### src/rtl/out_bank_streamer.sv
// Bank readout: streams a snapshot of one result bank LSB-byte-first over
// valid/ready, or serves legacy single-byte random-access reads.
module out_bank_streamer #(
   parameter int NUM_BANKS = 3,
   parameter int BANK_W    = 32,
   parameter logic [NUM_BANKS*8-1:0] BANK_BITS = 24'h10_0A_20,
   parameter int SEL_W     = 2,
   parameter int BSEL_W    = 3
) (
   input  logic                    clk,
   input  logic                    rst,
   input  logic [NUM_BANKS*BANK_W-1:0] bank_data,
   input  logic [SEL_W-1:0]        proj_sel,
   input  logic                    start,
   input  logic                    abort,
   input  logic                    out_ready,
   input  logic                    rd_en,
   input  logic [BSEL_W-1:0]       byte_sel,
   output logic [7:0]              data_out,
   output logic                    out_valid,
   output logic                    out_last,
   output logic                    rd_valid,
   output logic                    busy,
   output logic                    done,
   output logic                    err
);

   localparam int NBYTES = (BANK_W + 7) / 8;
   localparam int PW     = NBYTES * 8;

   typedef enum logic {IDLE, SEND} state_t;

   state_t              state;
   logic [PW-1:0]       snap;
   logic [BSEL_W-1:0]   cnt;
   logic [BSEL_W-1:0]   last_idx;

   logic                sel_ok;
   logic [SEL_W-1:0]    sel_idx;
   logic [BANK_W-1:0]   slice;
   logic [7:0]          bits;
   logic [7:0]          nb;
   logic [PW-1:0]       live_pad;
   logic [7:0]          rd_byte;
   logic [BSEL_W-1:0]   cnt_nx;

   // Pad bits above the bank's valid width read back as zero.
   always_comb begin
      sel_ok  = 32'(proj_sel) < NUM_BANKS;
      sel_idx = sel_ok ? proj_sel : '0;
      slice   = bank_data[sel_idx*BANK_W +: BANK_W];
      bits    = BANK_BITS[sel_idx*8 +: 8];
      nb      = (bits + 8'd7) >> 3;
      live_pad = '0;
      for (int j = 0; j < BANK_W; j++)
         live_pad[j] = slice[j] & (j < int'(bits));
      rd_byte = (8'(byte_sel) < nb) ? live_pad[byte_sel*8 +: 8] : 8'h00;
      cnt_nx  = cnt + 1'b1;
   end

   always_ff @(posedge clk or negedge rst) begin
      if (!rst) begin
         state     <= IDLE;
         snap      <= '0;
         cnt       <= '0;
         last_idx  <= '0;
         data_out  <= 8'h00;
         out_valid <= 1'b0;
         out_last  <= 1'b0;
         rd_valid  <= 1'b0;
         busy      <= 1'b0;
         done      <= 1'b0;
         err       <= 1'b0;
      end else begin
         rd_valid <= 1'b0;
         done     <= 1'b0;
         err      <= 1'b0;
         unique case (state)
            IDLE: begin
               if (start) begin
                  if (sel_ok) begin
                     snap      <= live_pad;
                     last_idx  <= BSEL_W'(nb - 8'd1);
                     cnt       <= '0;
                     state     <= SEND;
                     out_valid <= 1'b1;
                     busy      <= 1'b1;
                     data_out  <= live_pad[7:0];
                     out_last  <= (nb == 8'd1);
                  end else begin
                     err <= 1'b1;
                  end
               end else if (rd_en) begin
                  if (sel_ok) begin
                     data_out <= rd_byte;
                     rd_valid <= 1'b1;
                  end else begin
                     err <= 1'b1;
                  end
               end
            end
            SEND: begin
               if (abort) begin
                  state     <= IDLE;
                  out_valid <= 1'b0;
                  out_last  <= 1'b0;
                  busy      <= 1'b0;
               end else if (out_ready) begin
                  if (out_last) begin
                     state     <= IDLE;
                     out_valid <= 1'b0;
                     out_last  <= 1'b0;
                     busy      <= 1'b0;
                     done      <= 1'b1;
                  end else begin
                     cnt      <= cnt_nx;
                     data_out <= snap[cnt_nx*8 +: 8];
                     out_last <= (cnt_nx == last_idx);
                  end
               end
            end
            default: state <= IDLE;
         endcase
      end
   end

endmodule

### config.mk
export PLATFORM = ihp-sg13g2
export DESIGN_NAME = out_bank_streamer
export DESIGN_NICKNAME = d
export VERILOG_FILES = /design/src/rtl/out_bank_streamer.sv
export SDC_FILE = /design/constraint.sdc
export NUM_CORES = 1
export LEC_CHECK = 0
export ABC_AREA = 1
export BUFFER_PORTS_ARGS = -buffer_cell sg13g2_buf_2
export CAP_MARGIN = 20
export CORE_MARGIN = 22
export CORE_UTILIZATION = 55
export DETAILED_ROUTE_END_ITERATION = 7
export PLACE_DENSITY = 0.87
export SETUP_SLACK_MARGIN = 0.3
export SYNTH_ARGS = -nofsm -noshare
export SYNTH_HDL_FRONTEND = slang
export SYNTH_SLANG_ARGS = --single-unit
### constraint.sdc
create_clock -name clk -period 1.6 [get_ports clk]
set_input_delay 0.16 -clock clk [delete_from_list [all_inputs] [get_ports clk]]
set_output_delay 0.16 -clock clk [all_outputs]
set_load 0.01 [all_outputs]
=== After elaboration in Yosys (flattened, before gate mapping) ===
Index checks and enable logic that the tools add are counted.

* Flip-flop bits (word level): 52
* Bits of input ports: 107
* Output and inout port bits: 14

* $add $sub $neg: 3
* Order comparisons: 34
* Equal/unequal tests: 10
* Shifts and indexed selects: 4
* Muxes and demuxes: 45
* Bitwise operators: 33
* Reduce and logical (&&, ||, !) cells: 5

{| class="wikitable"
|+ Operator list
! operator !! number
|-
| $lt 5x8->1 const A || 16
|-
| $shiftx 96x8->32 || 1
|-
| $lt 4x8->1 const A || 8
|-
| $mux 8 || 8
|-
| $shiftx 32x7->8 || 2
|-
| $and 1x1->1 || 32
|-
| $lt 3x8->1 const A || 4
|-
| $mux 1 || 26
|-
| $shiftx 24x6->8 const A || 1
|-
| $lt 1x8->1 const A || 2
|-
| $lt 2x8->1 const A || 2
|-
| $pmux 8 s2 || 1
|-
| $mux 3 || 5
|-
| $ne 2x2->1 const B || 5
|-
| $reduce_and 5->1 || 2
|-
| $ne 3x3->1 const B || 3
|-
| $add 8x3->8 const B || 1
|-
| $pmux 1 s2 || 3
|-
| $pmux 3 s2 || 1
|-
| $reduce_and 3->1 || 2
|-
| $eq 5x1->1 const B || 1
|-
| $lt 3x5->1 || 1
|-
| $reduce_and 4->1 || 1
|-
| $add 3x1->3 const B || 1
|-
| 5 further kinds || 5
|}

=== Longest topological paths before layout ===
Gate-level depths: netlist of run 1.

* Depth after elaboration: 11
* Mapped depth: 10
* Depth with buffers taken out: 9

=== Worst setup path after synthesis of run 1 ===
No wires, ideal clock.

* Kind: register to register
* From: reg state
* To: reg data_out[6]
* Library setup time: 0.123 ns
* Arrival: 0.965 ns
* Required time: 1.477 ns
* Setup slack: 0.512 ns
* Cell stages (with the launch flop): 11
* Clock period less this slack: 1.088 ns
* Path through: dfrbpq_1 inv_4 nor2_2 nand3_1 o21ai_1 and2_1 buf_8 buf_16 nand2_2 nor2_2 a21oi_1

* Word-level cells in the longest chain between the ends: 3

{| class="wikitable"
|+ RTL lines
! what !! RTL line !! source
|-
| start, declared || 33 || <nowiki>state_t state;</nowiki>
|-
| start signal, assigned || 63 || <nowiki>state <= IDLE;</nowiki>
|-
| start signal, assigned || 85 || <nowiki>state <= SEND;</nowiki>
|-
| start signal, assigned || 104 || <nowiki>state <= IDLE;</nowiki>
|-
| $not 1->1 (no source line) || - ||
|-
| $ne 3x3->1 (no source line) / $ne 2x2->1 (equally long branches) || - ||
|-
| $reduce_and 5->1 (no source line) || - ||
|-
| end signal, assigned || 88 || <nowiki>data_out <= live_pad[7:0];</nowiki>
|-
| end signal, assigned || 95 || <nowiki>data_out <= rd_byte;</nowiki>
|-
| end signal, assigned || 117 || <nowiki>data_out <= snap[cnt_nx*8 +: 8];</nowiki>
|-
| end, declared || 19 || <nowiki>output logic [7:0] data_out,</nowiki>
|}

Several ways; a longest one is shown, not always the timed one.
A chain may end at the register's enable or synchronous reset.

=== Worst setup path in the final report of run 1 ===
* From: reg state
* To: reg snap[29]

* Word-level cells in the longest chain between the ends: 2

{| class="wikitable"
|+ RTL lines
! what !! RTL line !! source
|-
| $not 1->1 (no source line) || - ||
|-
| $reduce_and 3->1 (no source line) || - ||
|-
| end signal, assigned || 82 || <nowiki>snap <= live_pad;</nowiki>
|-
| end, declared || 34 || <nowiki>logic [PW-1:0] snap;</nowiki>
|}

No other way between the ends.

==> results of run 1 <==
-- placed cells by master (no fill, tap or decap), types with 3 or more instances in the layout --
| master | instances |
|---|---|
| nand2_1 | 103 |
| buf_2 | 86 |
| dfrbpq_1 | 50 |
| a21oi_1 | 47 |
| nor2_1 | 46 |
| buf_1 | 39 |
| o21ai_1 | 27 |
| nand3_1 | 26 |
| inv_1 | 24 |
| nor2b_1 | 16 |
| a22oi_1 | 16 |
| buf_4 | 9 |
| and2_1 | 5 |
| nor2_2 | 4 |
| mux2_1 | 4 |
| nand2b_1 | 3 |
-- flip-flops by register name (all words and copies together), names as in the netlist --
register,cells
err,1
done,1
cnt,3
snap,32
rd_valid,1
data_out,8
out_last,1
state,1
last_idx,2
busy,1
-- cell families (layout without fill, tap and decap cells) --
logic type / after synthesis / in the layout / synth area share [%]
compound gates: 92 / 92 / 15.9
xor+xnor: 4 / 4 / 1.06
buf+inv: 38 / 162 / 6.44
flops: 51 / 51 / 45.7
mux: 4 / 4 / 1.33
simple gates: 207 / 207 / 29.6
-- power breakdown --
group          switching [mW]  internal, mW
logic                   0.830         0.642
registers               0.213          2.49
clock network           0.271         0.217
-- final cells by class --
type / count / area, µm²
fill: 505 / 3260
multi-input combinational: 307 / 2620
sequential: 51 / 2500
timing repair buffer: 127 / 1110
clock buffer: 9 / 131
inverter: 21 / 122
clock inverter: 5 / 27.2
-- what timing repair did --
item / 4_1_cts / 5_1_grt
hold buffers: 0 / 0
gates resized for setup: 3 / 2
pin swaps: 2 / 2
hold endpoints to repair: 0 / 0
setup buffers: 2 / 4
endpoints found under the setup margin: 31 / 8
-- path summary, 6_finish.rpt --
kind                                startpoint              endpoint  slack, ns  cells past startpoint
setup / recovery               state$_DFF_PN0_  snap[29]$_DFFE_PN0P_       0.35                     10
min in group asynchronous                  rst  snap[15]$_DFFE_PN0P_       0.16                      1
hold / removal                           abort        done$_DFF_PN0_       0.06                      2
setup reg to reg               state$_DFF_PN0_  snap[29]$_DFFE_PN0P_       0.35                     10
max in group asynchronous                  rst  snap[22]$_DFFE_PN0P_       0.94                      3
hold reg to reg            snap[0]$_DFFE_PN0P_   snap[0]$_DFFE_PN0P_       0.30                      2
-- routing by layer --
layer   track usage (%)  part of all wire, %
Metal3             15.1                   51
Metal5                0                    0
Metal4                0                  1.9
Metal2             19.0                   47
-- critical path, stage by stage, from the launching register on --
cell and delay, ns:
dfrbpq_2 0.22, nor2_1 0.06, inv_1 0.07, nand3_1 0.13, nor2_2 0.12, buf_8 0.11, buf_8 0.07, buf_2 0.11
buf_1 0.09, nor2_1 0.03, a21oi_1 0.10
==> results.sh, run 1 <==
export IMPL_status="completed"
export IMPL_yosysUniqueCellTypes=25
export IMPL_firstDrtPassIters=4
export IMPL_utilization_pct=66.7
export IMPL_track_usage_pct=8.42
export IMPL_placedCellCount=500
export IMPL_initial_utilization_pct=56.0
export IMPL_cts_htree_levels=3
export IMPL_cts_tree="done"
export IMPL_cts_buffers=9
export IMPL_root_buffer="buf_4"
export IMPL_cp_max_fo=8
export IMPL_postPlaceCellArea_mm2=0.00629
export IMPL_vdd_ir_drop_max_mv=7.05
export IMPL_setup_slack_ns=0.353
export IMPL_crit_required_ns=1.71
export IMPL_worst_slew_pin_transition_ns=0.339
export IMPL_grt_antenna_before_repair=0
export IMPL_drc_errors=0
export IMPL_place_hpwl_um=10400
export IMPL_portBuffers=82
export IMPL_slew_headroom_pct=86.5
export IMPL_period_minus_slack_ns=1.25
export IMPL_crit_path_start_kind="flop"
export IMPL_core_area_mm2=0.00977
export IMPL_critPathKind="flop to flop"
export IMPL_total_power_mw=4.67
export IMPL_insertion_delay_ns=0.24
export IMPL_synthesis_nets=503
export IMPL_worstPathArrival_ns=1.35
export IMPL_setup_tns_ns=0
export IMPL_yosys_area_top_type="dfrbpq_1"
export IMPL_routed_wl_um=12400
export IMPL_dr_wl_metal3_um=6320
export IMPL_cts_sinks=51
export IMPL_viasPerCell=5.69
export IMPL_grt_pass1_vias=3021
export IMPL_syn_cell_area_mm2=0.00547
export IMPL_num_io_pins=121
export IMPL_preCtsSetupSlack_ns=0.114
export IMPL_wl_metal2_um=5830
export IMPL_die_area_mm2=0.0207
export IMPL_grt_max_degree=9
export IMPL_final_max_slew_viol_count=0
export IMPL_grt_pass1_wl_um=18900
export IMPL_vias=2958
export IMPL_finClkSkew_ns=0.00884
export IMPL_die_y_um=144
export IMPL_synthTopCellsByArea="dfrbpq_1, nand2_1, a21oi_1, nor2_1, o21ai_1"
export IMPL_fin_crit_sh_pct=77.9
export IMPL_critPathCaptureType="flop"
export IMPL_maxCapViolCount=0
export IMPL_drv_fanout=0
export IMPL_hold_ws_ns=0.0555
export IMPL_hp_class="input pin to flop"
export IMPL_leakage_nw=239
export IMPL_final_nets=624
export IMPL_wl_per_cell_um=23.8
export IMPL_fin_area_mm2=0.00651
export IMPL_routed_wl_metal4_um=233
export IMPL_avgSynthCellArea_um2=13.8
export IMPL_fmaxAchievable_ghz=0.802
export IMPL_path_clk_slew_ns=0.06
export IMPL_gp_routability_congestion=0.614
export IMPL_cts_path_max_buffers=2
export IMPL_ys_seq_area_share_pct=45.7
export IMPL_synth_most_common_cell="nand2_1"
export IMPL_overflow=0
export IMPL_rsz0062_at_grt="true"
export IMPL_netlist_top_cells_count="nand2_1, dfrbpq_1, a21oi_1"
export IMPL_finalHoldViolCount=0
export IMPL_drtIter0Drc=195
export IMPL_ant_nets=0
export IMPL_drive_gt1_share_pct=20.4
export IMPL_nWellTaps=0
export IMPL_power_density_mw_per_mm2=717
export IMPL_die_w_um=144
export IMPL_ys_seq_elements=51
export IMPL_yosysWarnings=1
export IMPL_rows=26
export IMPL_area_delta_synth_final_pct=19.0
export IMPL_synth_top_area_share_pct=45.7
export IMPL_ys_flop_type="dfrbpq_1"
export IMPL_synthCells=396
export IMPL_diodes=0
export IMPL_setup_violations_final=0
export IMPL_stdcell_count=520
Power figures use the tool's default switching activity.
==> inputs of run 2 (changes only) <==
- ABC_AREA: 1 -> 0
- CORE_UTILIZATION: 55 -> 47
- PLACE_DENSITY: 0.87 -> 0.78
- clock period: 1.6 -> 1.1 ns (I/O delays scaled with it)
==> run 2 against run 1 <==
  * Register-to-register slack lost 0.26 ns
  * Synthesized cell count is 13% lower
  * Power increased by 22%
  * Highest routed layer is now Metal5
  * Largest cell class unchanged
  * Clock-buffer cell count is the same
  * Final cell count is 0.19% lower
==> results.sh, run 2 <==
export IMPL_num_io_pins=121
export IMPL_hold_ws_ns=0.0239
export IMPL_grt_pass1_wl_um=23000
export IMPL_fin_area_mm2=0.00772
export IMPL_seqCellArea_mm2=0.00251
export IMPL_postPlaceCellArea_mm2=0.00717
export IMPL_critical_path_cell_chain="buf_1 > nor2b_2 > and2_2 > buf_4 > a22oi_1 > o21ai_1"
export IMPL_power_density_mw_per_mm2=739
export IMPL_largest_reg_flops=32
export IMPL_slew_headroom_pct=91.6
export IMPL_nWellTaps=0
export IMPL_synthCells=346
export IMPL_insertion_delay_ns=0.24
export IMPL_final_max_slew_viol_count=0
export IMPL_cts_tree="done"
export IMPL_ys_flop_type="dfrbpq_1"
export IMPL_largest_register="snap"
export IMPL_grt_max_degree=9
export IMPL_drc_errors=0
export IMPL_synth_compound_area_share_pct=15.9
export IMPL_critPathKind="flop to flop"
export IMPL_setup_violations_final=0
export IMPL_crit_required_ns=1.20
export IMPL_synth_comb_area_leader="multiplexers"
export IMPL_initial_utilization_pct=48.4
export IMPL_cts_htree_levels=3
export IMPL_place_hpwl_um=12500
export IMPL_cpPeakStageDelay_ns=0.23
export IMPL_cts_path_max_buffers=2
export IMPL_yosys_area_top_type="dfrbpq_1"
export IMPL_cts_buffers=9
export IMPL_netlist_top_cells_count="dfrbpq_1, mux2_1, a22oi_1"
export IMPL_ys_seq_area_share_pct=42.0
export IMPL_reg_top3="snap (32), data_out (8), cnt (3)"
export IMPL_track_usage_pct=8.45
export IMPL_area_delta_synth_final_pct=29.6
export IMPL_layout_common_cells="buf_2, buf_1, mux2_1, a22oi_1, dfrbpq_1"
export IMPL_rsz0062_at_grt="true"
export IMPL_worstPathArrival_ns=1.11
export IMPL_final_common_cell="buf_2"
export IMPL_finalHoldViolCount=0
export IMPL_synth_top_area_share_pct=42.0
export IMPL_die_area_mm2=0.0245
export IMPL_overflow=0
export IMPL_core_area_mm2=0.0123
export IMPL_status="completed"
export IMPL_slowest_stage="dfrbpq_2"
export IMPL_drtIter0Drc=199
export IMPL_critPathCaptureType="flop"
export IMPL_final_nets=623
export IMPL_ys_seq_elements=51
export IMPL_hp_class="input pin to flop"
export IMPL_cp_max_fo=8
export IMPL_yosysWarnings=1
export IMPL_gp_routability_congestion=0.542
export IMPL_die_w_um=157
export IMPL_grt_busiest_layer="Metal2"
export IMPL_synthSimpleGateAreaFrac_pct=13.6
export IMPL_synth_area_mux_share_pct=20.7
export IMPL_grt_antenna_before_repair=0
export IMPL_cts_sinks=51
export IMPL_crit_path_start_kind="flop"
export IMPL_synth_xor_area_share_pct=0.488
export IMPL_portBuffers=82
export IMPL_drv_fanout=0
export IMPL_use_metal4_pct=0.438
export IMPL_multi_input_area_mm2=0.00305
export IMPL_ant_nets=0
export IMPL_synthTopCellsByArea="dfrbpq_1, mux2_1, a22oi_1, mux4_1, o21ai_1"
export IMPL_routed_wl_um=15600
export IMPL_vdd_ir_drop_max_mv=9.32
export IMPL_root_buffer="buf_4"
export IMPL_firstDrtPassIters=4
export IMPL_maxCapViolCount=0
export IMPL_synthesis_nets=453
export IMPL_viasPerCell=6.60
export IMPL_syn_cell_area_mm2=0.00596
export IMPL_vias=3425
export IMPL_grt_pass1_vias=3398
export IMPL_worst_slew_pin_transition_ns=0.211
export IMPL_avgSynthCellArea_um2=17.2
export IMPL_yosysUniqueCellTypes=28
export IMPL_finClkSkew_ns=0.00922
export IMPL_use_metal2_pct=20.6
export IMPL_leakage_nw=342
export IMPL_fin_crit_sh_pct=92.0
export IMPL_n_fill_cell=622
export IMPL_setup_tns_ns=0
export IMPL_fmaxAchievable_ghz=0.989
export IMPL_path_clk_slew_ns=0.05
export IMPL_diodes=0
export IMPL_wl_per_cell_um=30.0
export IMPL_period_minus_slack_ns=1.01
export IMPL_use_metal3_pct=13.6
export IMPL_die_y_um=157
export IMPL_drive_gt1_share_pct=27.9
export IMPL_rows=29
run 2: layout make-up:
class / instances / area share (%)
timing repair buffer: 189 / 24.0
sequential: 51 / 32.5
clock buffer: 9 / 1.69
clock inverter: 5 / 0.353
inverter: 27 / 2.00
multi-input combinational: 238 / 39.5
run 2: worst max-delay path, delay by kind of cell, from the launching register on:
kind,cells,cell delay [ns]
buf+inv,2,0.23
simple gates,2,0.28
compound gates,2,0.12
flops,1,0.23
run 2: kinds of logic after synthesis:
family / count (synthesis)
muxes: 59
and+or+nand+nor: 88
buffers and inverters: 57
AOI/OAI and AO/OA: 89
DFF: 51
xor gates and xnor gates: 2
run 2: routing by layer:
metal,wire length [µm],vias up
Metal1,-,1669
Metal2,7790,1615
Metal3,6970,139
Metal4,789,2
Metal5,2,-
run 2: through the flow:
step	std cells	utilization (%)	total power, mW	setup WS [ns]
after global placement	481	58.2	4.79	-0.00585
final	519	62.7	5.71	0.0885
after floorplan	346	-	4.32	0.0752
after detailed placement	481	58.2	4.86	-0.0357
after global routing	519	62.7	5.93	0.0355
after CTS	505	60.6	5.62	0.0980
run 2: power breakdown:
part / switching [mW] / internal, mW / total (mW)
registers: 0.199 / 3.09 / 3.29
logic: 0.752 / 0.927 / 1.68
clock network: 0.418 / 0.316 / 0.734
run 2: worst paths after layout:
path	start	depth (start not counted)	slack, ns	endpoint
max in group asynchronous	rst	3	0.63	data_out[3]$_DFFE_PN0P_
min in group asynchronous	rst	1	0.07	snap[28]$_DFFE_PN0P_
min	rd_en	3	0.02	rd_valid$_DFF_PN0_
max reg2reg	state$_DFF_PN0_	6	0.09	snap[10]$_DFFE_PN0P_
min reg2reg	snap[3]$_DFFE_PN0P_	2	0.29	snap[3]$_DFFE_PN0P_
max	state$_DFF_PN0_	6	0.09	snap[10]$_DFFE_PN0P_
run 2: what timing repair did:
| item | in CTS | in global routing |
|---|---|---|
| setup endpoints to repair | 47 | 48 |
| setup buffers | 10 | 14 |
| hold buffers | 0 | 0 |
| hold endpoints to repair | 0 | 0 |
| gates resized for setup | 15 | 24 |
| pin swaps | 11 | 20 |
